[config.mk]
export PLATFORM = asap7
export DESIGN_NAME = tone_sequencer_flat
export DESIGN_NICKNAME = d
export VERILOG_FILES = /design/src/rtl/tone_sequencer_if.sv /design/src/rtl/tone_sequencer.sv /design/src/flat_wrapper.sv
export SDC_FILE = /design/constraint.sdc
export NUM_CORES = 1
export LEC_CHECK = 0
export BUFFER_PORTS_ARGS = -buffer_cell BUFx2_ASAP7_75t_R
export CORE_MARGIN = 2
export CORE_UTILIZATION = 25
export CORNER = TC
export CTS_CLUSTER_SIZE = 12
export DETAILED_ROUTE_END_ITERATION = 6
export SYNTH_ARGS = -nofsm -noshare
export SYNTH_HDL_FRONTEND = slang
export SYNTH_SLANG_ARGS = --single-unit
[constraint.sdc]
# times in ps, capacitances in fF
create_clock -name clk -period 355 [get_ports clk]
set_input_delay 71 -clock clk [delete_from_list [all_inputs] [get_ports clk]]
set_output_delay 71 -clock clk [all_outputs]
set_load 2 [all_outputs]
[src/rtl/tone_sequencer_if.sv]
// Bus between the game logic and the tone sequencer: event triggers in, note/gate/status out.
// With TONE_SEQ_MUTE_EN defined the bus also carries a mute input.
interface tone_sequencer_if;
    // play_* are single-cycle requests with no ready: the sequencer always samples them
    // and arbitrates internally; busy/done report progress, freq/tone_en feed the generator.
    logic        play_eat;
    logic        play_over;
    logic [31:0] freq;
    logic        tone_en;
    logic        busy;
    logic        done;
    logic [1:0]  dbg_state;
`ifdef TONE_SEQ_MUTE_EN
    logic        mute;

    modport slave  (input  play_eat, play_over, mute,
                    output freq, tone_en, busy, done, dbg_state);
    modport master (output play_eat, play_over, mute,
                    input  freq, tone_en, busy, done, dbg_state);
`else
    modport slave  (input  play_eat, play_over,
                    output freq, tone_en, busy, done, dbg_state);
    modport master (output play_eat, play_over,
                    input  freq, tone_en, busy, done, dbg_state);
`endif
endinterface

[src/rtl/tone_sequencer.sv]
// Plays the "eat" / "over" melodies from a constant note ROM for the snake audio path.
// Optional feature macro: TONE_SEQ_MUTE_EN (adds a mute input that silences freq/tone_en).
module tone_sequencer #(
    parameter int FCLK        = 50_000_000,
    parameter int TICK_CYCLES = FCLK / 1000,
    parameter int GAP_MS      = 10
) (
    input  logic             clk,
    input  logic             reset_n,
    tone_sequencer_if.slave  bus
);

    typedef enum logic [1:0] {S_IDLE, S_PLAY, S_GAP} state_t;

    localparam logic [31:0] TICK_LAST = 32'(TICK_CYCLES - 1);
    localparam logic [15:0] GAP_LAST  = 16'(GAP_MS - 1);

    // ROM index 0..2 is EAT, 3..7 is OVER
    function automatic logic [31:0] note_freq(input logic [2:0] idx);
        case (idx)
            3'd0:    note_freq = 32'd1047;
            3'd1:    note_freq = 32'd1319;
            3'd2:    note_freq = 32'd1568;
            3'd3:    note_freq = 32'd784;
            3'd4:    note_freq = 32'd659;
            3'd5:    note_freq = 32'd523;
            3'd6:    note_freq = 32'd0;
            default: note_freq = 32'd392;
        endcase
    endfunction

    function automatic logic [15:0] note_dur(input logic [2:0] idx);
        case (idx)
            3'd0, 3'd1:       note_dur = 16'd60;
            3'd2:             note_dur = 16'd80;
            3'd3, 3'd4, 3'd5: note_dur = 16'd150;
            3'd6:             note_dur = 16'd50;
            default:          note_dur = 16'd300;
        endcase
    endfunction

    state_t      r_state;
    logic [2:0]  r_idx;
    logic [31:0] r_tick;
    logic [15:0] r_ms;
    logic [31:0] r_freq;
    logic        r_tone_en;
    logic        r_busy;
    logic        r_done;

    logic        w_mute;
    logic        w_over_active;
    logic        w_start_over;
    logic        w_start_eat;
    logic [2:0]  w_start_idx;
    logic [31:0] w_start_freq;
    logic [2:0]  w_next_idx;
    logic [31:0] w_next_freq;
    logic [31:0] w_cur_freq;
    logic [15:0] w_cur_dur;
    logic        w_last;
    logic        w_tick_wrap;
    logic        w_note_end;
    logic        w_gap_end;
    logic [31:0] w_tick_next;
    logic [15:0] w_ms_next;

`ifdef TONE_SEQ_MUTE_EN
    assign w_mute = bus.mute;
`else
    assign w_mute = 1'b0;
`endif

    // OVER outranks everything and cannot be interrupted; EAT restarts itself
    assign w_over_active = (r_state != S_IDLE) && (r_idx >= 3'd3);
    assign w_start_over  = bus.play_over && !w_over_active;
    assign w_start_eat   = bus.play_eat && !bus.play_over && !w_over_active;
    assign w_start_idx   = w_start_over ? 3'd3 : 3'd0;
    assign w_start_freq  = note_freq(w_start_idx);
    assign w_next_idx    = r_idx + 3'd1;
    assign w_next_freq   = note_freq(w_next_idx);
    assign w_cur_freq    = note_freq(r_idx);
    assign w_cur_dur     = note_dur(r_idx);
    assign w_last        = (r_idx == 3'd2) || (r_idx == 3'd7);

    assign w_tick_wrap = (r_tick == TICK_LAST);
    assign w_note_end  = w_tick_wrap && (r_ms == w_cur_dur - 16'd1);
    assign w_gap_end   = w_tick_wrap && (r_ms == GAP_LAST);
    assign w_tick_next = w_tick_wrap ? 32'd0 : r_tick + 32'd1;
    assign w_ms_next   = w_tick_wrap ? r_ms + 16'd1 : r_ms;

    always_ff @(posedge clk) begin
        if (!reset_n) begin
            r_state   <= S_IDLE;
            r_idx     <= 3'd0;
            r_tick    <= 32'd0;
            r_ms      <= 16'd0;
            r_freq    <= 32'd0;
            r_tone_en <= 1'b0;
            r_busy    <= 1'b0;
            r_done    <= 1'b0;
        end else begin
            r_done <= 1'b0;
            if (w_start_over || w_start_eat) begin
                r_state   <= S_PLAY;
                r_idx     <= w_start_idx;
                r_tick    <= 32'd0;
                r_ms      <= 16'd0;
                r_busy    <= 1'b1;
                r_freq    <= w_mute ? 32'd0 : w_start_freq;
                r_tone_en <= !w_mute && (w_start_freq != 32'd0);
            end else begin
                case (r_state)
                    S_PLAY: begin
                        if (w_note_end) begin
                            r_tick    <= 32'd0;
                            r_ms      <= 16'd0;
                            r_freq    <= 32'd0;
                            r_tone_en <= 1'b0;
                            if (w_last) begin
                                r_state <= S_IDLE;
                                r_busy  <= 1'b0;
                                r_done  <= 1'b1;
                            end else begin
                                r_state <= S_GAP;
                            end
                        end else begin
                            r_tick    <= w_tick_next;
                            r_ms      <= w_ms_next;
                            // re-evaluated every cycle so unmuting restores the note at once
                            r_freq    <= w_mute ? 32'd0 : w_cur_freq;
                            r_tone_en <= !w_mute && (w_cur_freq != 32'd0);
                        end
                    end
                    S_GAP: begin
                        if (w_gap_end) begin
                            r_state   <= S_PLAY;
                            r_idx     <= w_next_idx;
                            r_tick    <= 32'd0;
                            r_ms      <= 16'd0;
                            r_freq    <= w_mute ? 32'd0 : w_next_freq;
                            r_tone_en <= !w_mute && (w_next_freq != 32'd0);
                        end else begin
                            r_tick <= w_tick_next;
                            r_ms   <= w_ms_next;
                        end
                    end
                    default: begin
                        r_state <= S_IDLE;
                    end
                endcase
            end
        end
    end

    assign bus.freq      = r_freq;
    assign bus.tone_en   = r_tone_en;
    assign bus.busy      = r_busy;
    assign bus.done      = r_done;
    assign bus.dbg_state = r_state;

endmodule
[src/flat_wrapper.sv]
// flat-port wrapper written by rule: the top's interface ports become plain ports
module tone_sequencer_flat 
#(
    parameter int FCLK        = 50_000_000,
    parameter int TICK_CYCLES = FCLK / 1000,
    parameter int GAP_MS      = 10
)
  (clk, reset_n, bus_play_eat, bus_play_over, bus_freq, bus_tone_en, bus_busy, bus_done, bus_dbg_state);
  tone_sequencer_if bus_i ();
  input  logic clk;
  input  logic reset_n;
  input wire logic [$bits(bus_i.play_eat)-1:0] bus_play_eat;
  input wire logic [$bits(bus_i.play_over)-1:0] bus_play_over;
  output wire logic [$bits(bus_i.freq)-1:0] bus_freq;
  output wire logic [$bits(bus_i.tone_en)-1:0] bus_tone_en;
  output wire logic [$bits(bus_i.busy)-1:0] bus_busy;
  output wire logic [$bits(bus_i.done)-1:0] bus_done;
  output wire logic [$bits(bus_i.dbg_state)-1:0] bus_dbg_state;
  assign bus_i.play_eat = bus_play_eat;
  assign bus_i.play_over = bus_play_over;
  assign bus_freq = bus_i.freq;
  assign bus_tone_en = bus_i.tone_en;
  assign bus_busy = bus_i.busy;
  assign bus_done = bus_i.done;
  assign bus_dbg_state = bus_i.dbg_state;
  tone_sequencer #(.FCLK(FCLK), .TICK_CYCLES(TICK_CYCLES), .GAP_MS(GAP_MS)) u_core (.clk(clk), .reset_n(reset_n), .bus(bus_i));
endmodule
==> results of run 1 <==
==> Yosys cell counts, drive strengths merged, types with 10 or more instances <==
cell	count
XOR2	12
OR2	16
AND2	28
AO21	11
OR3	35
AND3	42
AND4	11
NAND2	36
OR4	21
BUF	43
DFFHQN	65
XNOR2	10
OA211	10
OA21	18
INV	32
OAI21	17
==> critical path, cell delays in order (launching register included) <==
cell and delay (ps):
DFFHQNx1 56, OR4x1 48, OR4x1 42, OR5x1 46, OR5x1 61, OR4x1 51
XNOR2x1 17, AND2x4 21
==> final cells by class <==
type / count / area (sq um) / share of cell area
well taps: 108 / 3.15 / 0.0476
tie cells: 22 / 0.962 / 0.0146
clock buffers: 13 / 2.07 / 0.0313
flip-flops and latches: 65 / 19.0 / 0.287
multi-input cells: 307 / 32.1 / 0.486
inverters: 32 / 1.40 / 0.0212
clock inverters: 3 / 0.292 / 0.00441
repair buffers: 83 / 7.17 / 0.109
==> cell families after synthesis <==
group / share of synthesized area
and+or+nand+nor: 0.353
buffers and inverters: 0.0833
AOI/OAI and AO/OA: 0.159
DFF: 0.341
xor gates and xnor gates: 0.0637
other: 0.000786
==> sequential cells by signal (all words and copies together) (netlist names) <==
name and cells:
u_core.r_tick 32, u_core.r_ms 16, u_core.bus.freq 9, u_core.r_idx 3, u_core.bus.dbg_state 2, u_core.bus.busy 1, u_core.bus.done 1, u_core.bus.tone_en 1
==> worst max path at each step <==
stage / from / to / cells past startpoint / slack (ps)
after global placement: u_core.r_tick[2]$_SDFFE_PP0P_ / u_core.r_ms[15]$_SDFFE_PP0P_ / 7 / 0.9
after floorplan: u_core.bus.dbg_state[0]$_SDFFE_PN0P_ / u_core.r_tick[31]$_SDFFE_PP0P_ / 9 / -48
after global routing: u_core.r_tick[1]$_SDFFE_PP0P_ / u_core.r_ms[15]$_SDFFE_PP0P_ / 7 / -4
after CTS: u_core.r_tick[2]$_SDFFE_PP0P_ / u_core.r_ms[4]$_SDFFE_PP0P_ / 8 / 2
after detailed placement: u_core.r_tick[2]$_SDFFE_PP0P_ / u_core.r_ms[15]$_SDFFE_PP0P_ / 7 / -4
final: u_core.r_tick[0]$_SDFFE_PP0P_ / u_core.r_ms[15]$_SDFFE_PP0P_ / 7 / 2
==> repair_timing <==
action                     4_1_cts  5_1_grt
pin swaps                        1        6
setup buffers                    1        2
setup endpoints to repair        2        4
resized for setup                0        1
==> metrics by stage <==
step            util  setup WS [ps]  hold slack (ps)  cell area (sq um)  power (W)
2_1_floorplan      -          -47.6             67.0               56.7   0.000270
5_1_grt        0.305          -4.09             44.6               66.1   0.000487
6_report       0.305           1.85             47.2               66.1   0.000475
3_5_place_dp   0.293          -4.46             67.8               63.4   0.000275
3_3_place_gp   0.293          0.948             67.5               63.4   0.000275
4_1_cts        0.304           2.40             44.6               65.9   0.000478
==> layer usage <==
layer | routed length, um | up-vias
M7 | 0 | -
M2 | 484 | 2237
M6 | 0 | 0
M4 | 80 | 24
M1 | - | 1675
M3 | 534 | 189
M5 | 17 | 0
==> where the power goes <==
part	internal, W	switching, W	leakage (nW)
sequential	0.000218	0.00000165	14.3
clock	0.000121	0.0000878	3.24
combinational	0.0000205	0.0000260	49.1
total	0.000359	0.000115	66.6
==> results by group, run 1 <==
Logic synthesis
  – Sequential-to-total area share from yosys stat: 0.341
  – Syn avg cell area: 0.124 sq um
  – Netlist cell types: 35
  – Mapped Cells: 448
  – Yosys top cell area share: 0.341
  – Warning count from the yosys run: 1
  – Synthesis-stage register bit count: 65
  – Synth area leader: DFFHQNx1
  – Asr flop ratio synth: 0
  – Dominant synthesized flop cell: DFFHQNx1
  – Mapped cell area: 55.7 sq um
  – Top post-synthesis cells by area: DFFHQNx1 (34%), AND3x1 (6.6%), NAND2x1 (5.7%)

Floorplanning
  – Die height: 18.9 um
  – Die width: 18.9 um
  – # rows: 54
  – Die Footprint: 358 sq um
  – Starting Density: 0.257
  – IO Pins: 41
  – Core area: 217 sq um

Global route
  – First-pass GRT wire length: 1800 um
  – Global routing usage on M3: 0.0707
  – M4 GRT Util: 0.0170
  – GRT Util Overall: 0.0379
  – Vias in the first global route: 3696
  – Largest net degree at the start of global routing: 28
  – Gr ovfl total: 0
  – M2 GRT Util: 0.0894
  – Grt peak-use layer: M2

CTS
  – Hold-fix buffers, CTS: 0
  – CTS root buf: BUFx4
  – H-tree lvl count: 3
  – Clock-pin slew on the worst setup and hold paths: 22 ps
  – Clk Latency, worst-skew pair: 66 ps
  – CTS tree: built
  – Clock buffer depth: 2
  – CTS sink cnt: 65
  – Number of CTS-inserted buffers: 9

Critical path
  – Crit path required time: 408 ps
  – CP max FO: 5
  – Critical path class: reg2reg
  – RR Endpoint: u_core.r_ms[15]$_SDFFE_PP0P_
  – Critical path arrival: 407 ps
  – Startpoint Class: flip-flop
  – RR Startpoint: u_core.r_tick[0]$_SDFFE_PP0P_
  – Cells on worst reg2reg path: 7
  – Worst R2R Setup Slack: 2 ps
  – CP endpoint kind: flip-flop

Flow run
  – Max_cap viols: 0

Min path
  – Hold path depth: 3
  – HP Start: bus_play_over
  – HP Class: in2reg
  – WHS Endpoint: u_core.r_tick[0]$_SDFFE_PP0P_

Cells and area
  – Share of cells above drive strength 1: 0.375
  – # diodes: 0
  – Nets@finish: 524
  – Commonest non-fill, non-tap cells in the layout: DFFHQNx1 (65), BUFx3 (62), AND3x1 (42)
  – Layout Cells excl Fill: 633
  – Leading cell type in the layout, fill and taps excluded: DFFHQNx1
  – Layout area overhead: 18.8%
  – FILL cells: 982

Placement
  – I/O Buffers: 18
  – Hpwl dp: 879 um
  – Gpl congestion: 0.557
  – Inst Count DP: 614

Routing
  – Wire length per cell: 1.76 um
  – Post-route antenna net violation count: 0
  – Drt pass-1 iters: 4
  – DRC viols: 0
  – Vias: 4125
  – 1st-iter DRT viols: 82
  – Vias per inst: 6.52
  – DRT Wirelength: 1120 um

Power and ir drop
  – Leak: 66.6 nW
  – Power per cell area: 7180 nW/um^2
  – Peak VDD IR: 2.40 mV

Timing
  – Min cycle time layout: 353 ps
  – Endpoints failing setup: 0
  – Setup TNS: 0 ps
  – Least-Margin Pin Slew: 65.8 ps
  – Unrepaired setup endpoints after global routing: yes
  – Skew final: 5.15 ps
  – Fin. Hold Viols: 0
  – Final worst path period share: 0.995
  – Worst rel slew slack: 0.794
  – Fmax achieved: 2830 MHz
  – Pins Over Slew Limit: 0

Run status
  – Status: complete, no violations
(Power assumes the default switching activity.)
==> inputs of run 2 (changes only) <==
--- a/config.mk
+++ b/config.mk
@@ -5,6 +5,7 @@
 export SDC_FILE = /design/constraint.sdc
 export NUM_CORES = 1
 export LEC_CHECK = 0
+export ABC_AREA = 1
 export BUFFER_PORTS_ARGS = -buffer_cell BUFx2_ASAP7_75t_R
 export CORE_MARGIN = 2
 export CORE_UTILIZATION = 25
==> results by group, run 2 <==
Run status
  – Status: complete, no violations

Logic synthesis
  – Top cells by count, synth: NAND2x1 (89), INVx1 (83), NOR2x1 (81), DFFHQNx1 (65), AND3x1 (38)
  – Most common cell in the netlist: NAND2x1
  – Synthesis-stage register bit count: 65
  – Dominant synthesized flop cell: DFFHQNx1
  – Sequential-to-total area share from yosys stat: 0.275
  – Mapped Cells: 610
  – Netlist cell types: 36
  – Yosys top cell area share: 0.275
  – Top post-synthesis cells by area: DFFHQNx1 (28%), NAND2x1 (11%), NOR2x1 (10%)
  – Mapped cell area: 68.8 sq um
  – Syn avg cell area: 0.113 sq um
  – Warning count from the yosys run: 1
  – Asr flop ratio synth: 0
  – Synth area leader: DFFHQNx1

Placement
  – Dpl ws: 11.8 ps
  – Hpwl dp: 1070 um
  – Inst Count DP: 760
  – Gpl congestion: 0.545
  – I/O Buffers: 18

Global route
  – Vias in the first global route: 4521
  – Largest net degree at the start of global routing: 21
  – GRT Util Overall: 0.0388
  – First-pass GRT wire length: 2190 um
  – Gr ovfl total: 0

Floorplanning
  – Core area: 268 sq um
  – IO Pins: 41
  – Die Footprint: 424 sq um
  – Die width: 20.6 um
  – Die height: 20.6 um
  – Starting Density: 0.257
  – # rows: 60

Cells and area
  – Share of cells above drive strength 1: 0.213
  – # diodes: 0
  – Layout area overhead: 10.6%
  – Commonest non-fill, non-tap cells in the layout: NAND2x1 (89), INVx1 (83), NOR2x1 (81)
  – Layout Cells excl Fill: 776
  – Max reg flops: 32
  – Top reg by flops: u_core.r_tick
  – Nets@finish: 656
  – Final Core Density: 0.284
  – Leading cell type in the layout, fill and taps excluded: NAND2x1

CTS
  – CTS tree: built
  – H-tree lvl count: 3
  – Number of CTS-inserted buffers: 9
  – CTS root buf: BUFx4
  – Clock buffer depth: 2
  – CTS sink cnt: 65
  – Post-cts resize count: 0
  – Clock-pin slew on the worst setup and hold paths: 23 ps
  – Hold-fix buffers, CTS: 0
  – Clk Latency, worst-skew pair: 64 ps

Timing
  – Unrepaired setup endpoints after global routing: no
  – Least-Margin Pin Slew: 120 ps
  – Pins Over Slew Limit: 0
  – Setup ws final: 13.0 ps
  – Endpoints failing setup: 0
  – Fin. Hold Viols: 0
  – Final worst path period share: 0.963
  – Fmax achieved: 2920 MHz
  – Skew final: 4.48 ps
  – Worst rel slew slack: 0.624
  – Min cycle time layout: 342 ps
  – Setup TNS: 0 ps

Critical path
  – CP max FO: 8
  – CP endpoint kind: flip-flop
  – Crit path required time: 411 ps
  – Startpoint Class: flip-flop
  – Critical path arrival: 398 ps
  – Critical path class: reg2reg

Flow run
  – Max_cap viols: 0

Power and ir drop
  – Leak: 66.6 nW
  – Power per cell area: 6050 nW/um^2
  – Peak VDD IR: 2.45 mV

Min path
  – HP Class: in2reg

Routing
  – DRT Wirelength: 1330 um
  – Vias: 4725
  – DRC viols: 0
  – Drt pass-1 iters: 3
  – Vias per inst: 6.09
  – Wire length per cell: 1.71 um
  – Post-route antenna net violation count: 0
  – 1st-iter DRT viols: 117
## run 2: cell type report
class	instances	area [sq um]
Sequential cell	65	19.0
Inverter	86	3.82
Clock inverter	1	0.0729
Tap cell	120	3.50
Multi-Input combinational cell	422	43.1
Tie cell	22	0.962
Clock buffer	14	1.78
Fill cell	1248	192
Timing Repair Buffer	46	3.94
## run 2: metrics by stage
stage | total power (W) | hold slack (ps) | area [sq um]
final | 0.000461 | 56.2 | 76.1
after global routing | 0.000475 | 54.5 | 76.1
after CTS | 0.000464 | 54.5 | 76.0
after detailed placement | 0.000296 | 59.2 | 74.1
after global placement | 0.000296 | 59.6 | 74.1
after floorplan | 0.000287 | 57.4 | 69.7
## run 2: layer usage
metal / routed length, um / track usage / vias up / share of wire
M1: - / - / 2010 / -
M2: 633 / 0.0968 / 2545 / 0.48
M3: 604 / 0.0713 / 141 / 0.45
M4: 63 / 0.0104 / 29 / 0.047
M5: 27 / 0.0108 / 0 / 0.020
M6: 0 / 0 / 0 / 0
M7: 0 / 0 / - / 0
## run 2: logic make-up (layout without fill, tap and decap cells)
group | after synthesis | after routing | share of synthesized area
XOR/XNOR | 12 | 12 | 0.0282
flip-flops | 65 | 65 | 0.275
AO/OA/AOI/OAI | 100 | 100 | 0.164
other | 1 | 22 | 0.000636
AND/OR/NAND/NOR | 310 | 310 | 0.434
buffers and inverters | 122 | 147 | 0.0975
## run 2: path summary, 6_finish.rpt
kind / from / end / slack (ps) / depth (start not counted)
worst max-delay path: u_core.r_idx[2]$_SDFFE_PN0P_ / u_core.bus.freq[7]$_SDFFE_PN0P_ / 13 / 10
worst min-delay path: bus_play_eat / u_core.bus.freq[9]$_SDFFE_PN0P_ / 56 / 5
worst max register to register: u_core.r_idx[2]$_SDFFE_PN0P_ / u_core.bus.freq[7]$_SDFFE_PN0P_ / 13 / 10
worst min register to register: u_core.r_tick[3]$_SDFFE_PP0P_ / u_core.r_tick[3]$_SDFFE_PP0P_ / 59 / 1
## run 2: power breakdown
| part | switching [W] | total (W) | leakage (nW) | internal [W] |
|---|---|---|---|---|
| Combinational | 0.0000413 | 0.0000644 | 49.9 | 0.0000230 |
| Clock | 0.0000793 | 0.000174 | 2.38 | 0.0000945 |
| Sequential | 0.00000255 | 0.000222 | 14.3 | 0.000220 |
| Total | 0.000123 | 0.000461 | 66.6 | 0.000337 |
## run 2: worst max-delay path, cell delays in order (launching register included)
cell      delay (ps)
DFFHQNx1          65
BUFx3             35
NAND3x1           38
NAND2x2           23
XOR2x1            30
NOR2x1            20
NAND2x1           15
OAI21x1           46
OAI22x1           29
NAND2x1           18
AOI21x1           11
## run 2: what timing repair did
item,4_1_cts,5_1_grt
setup buffers,0,1
hold endpoints to repair,0,0
endpoints found under the setup margin,0,1
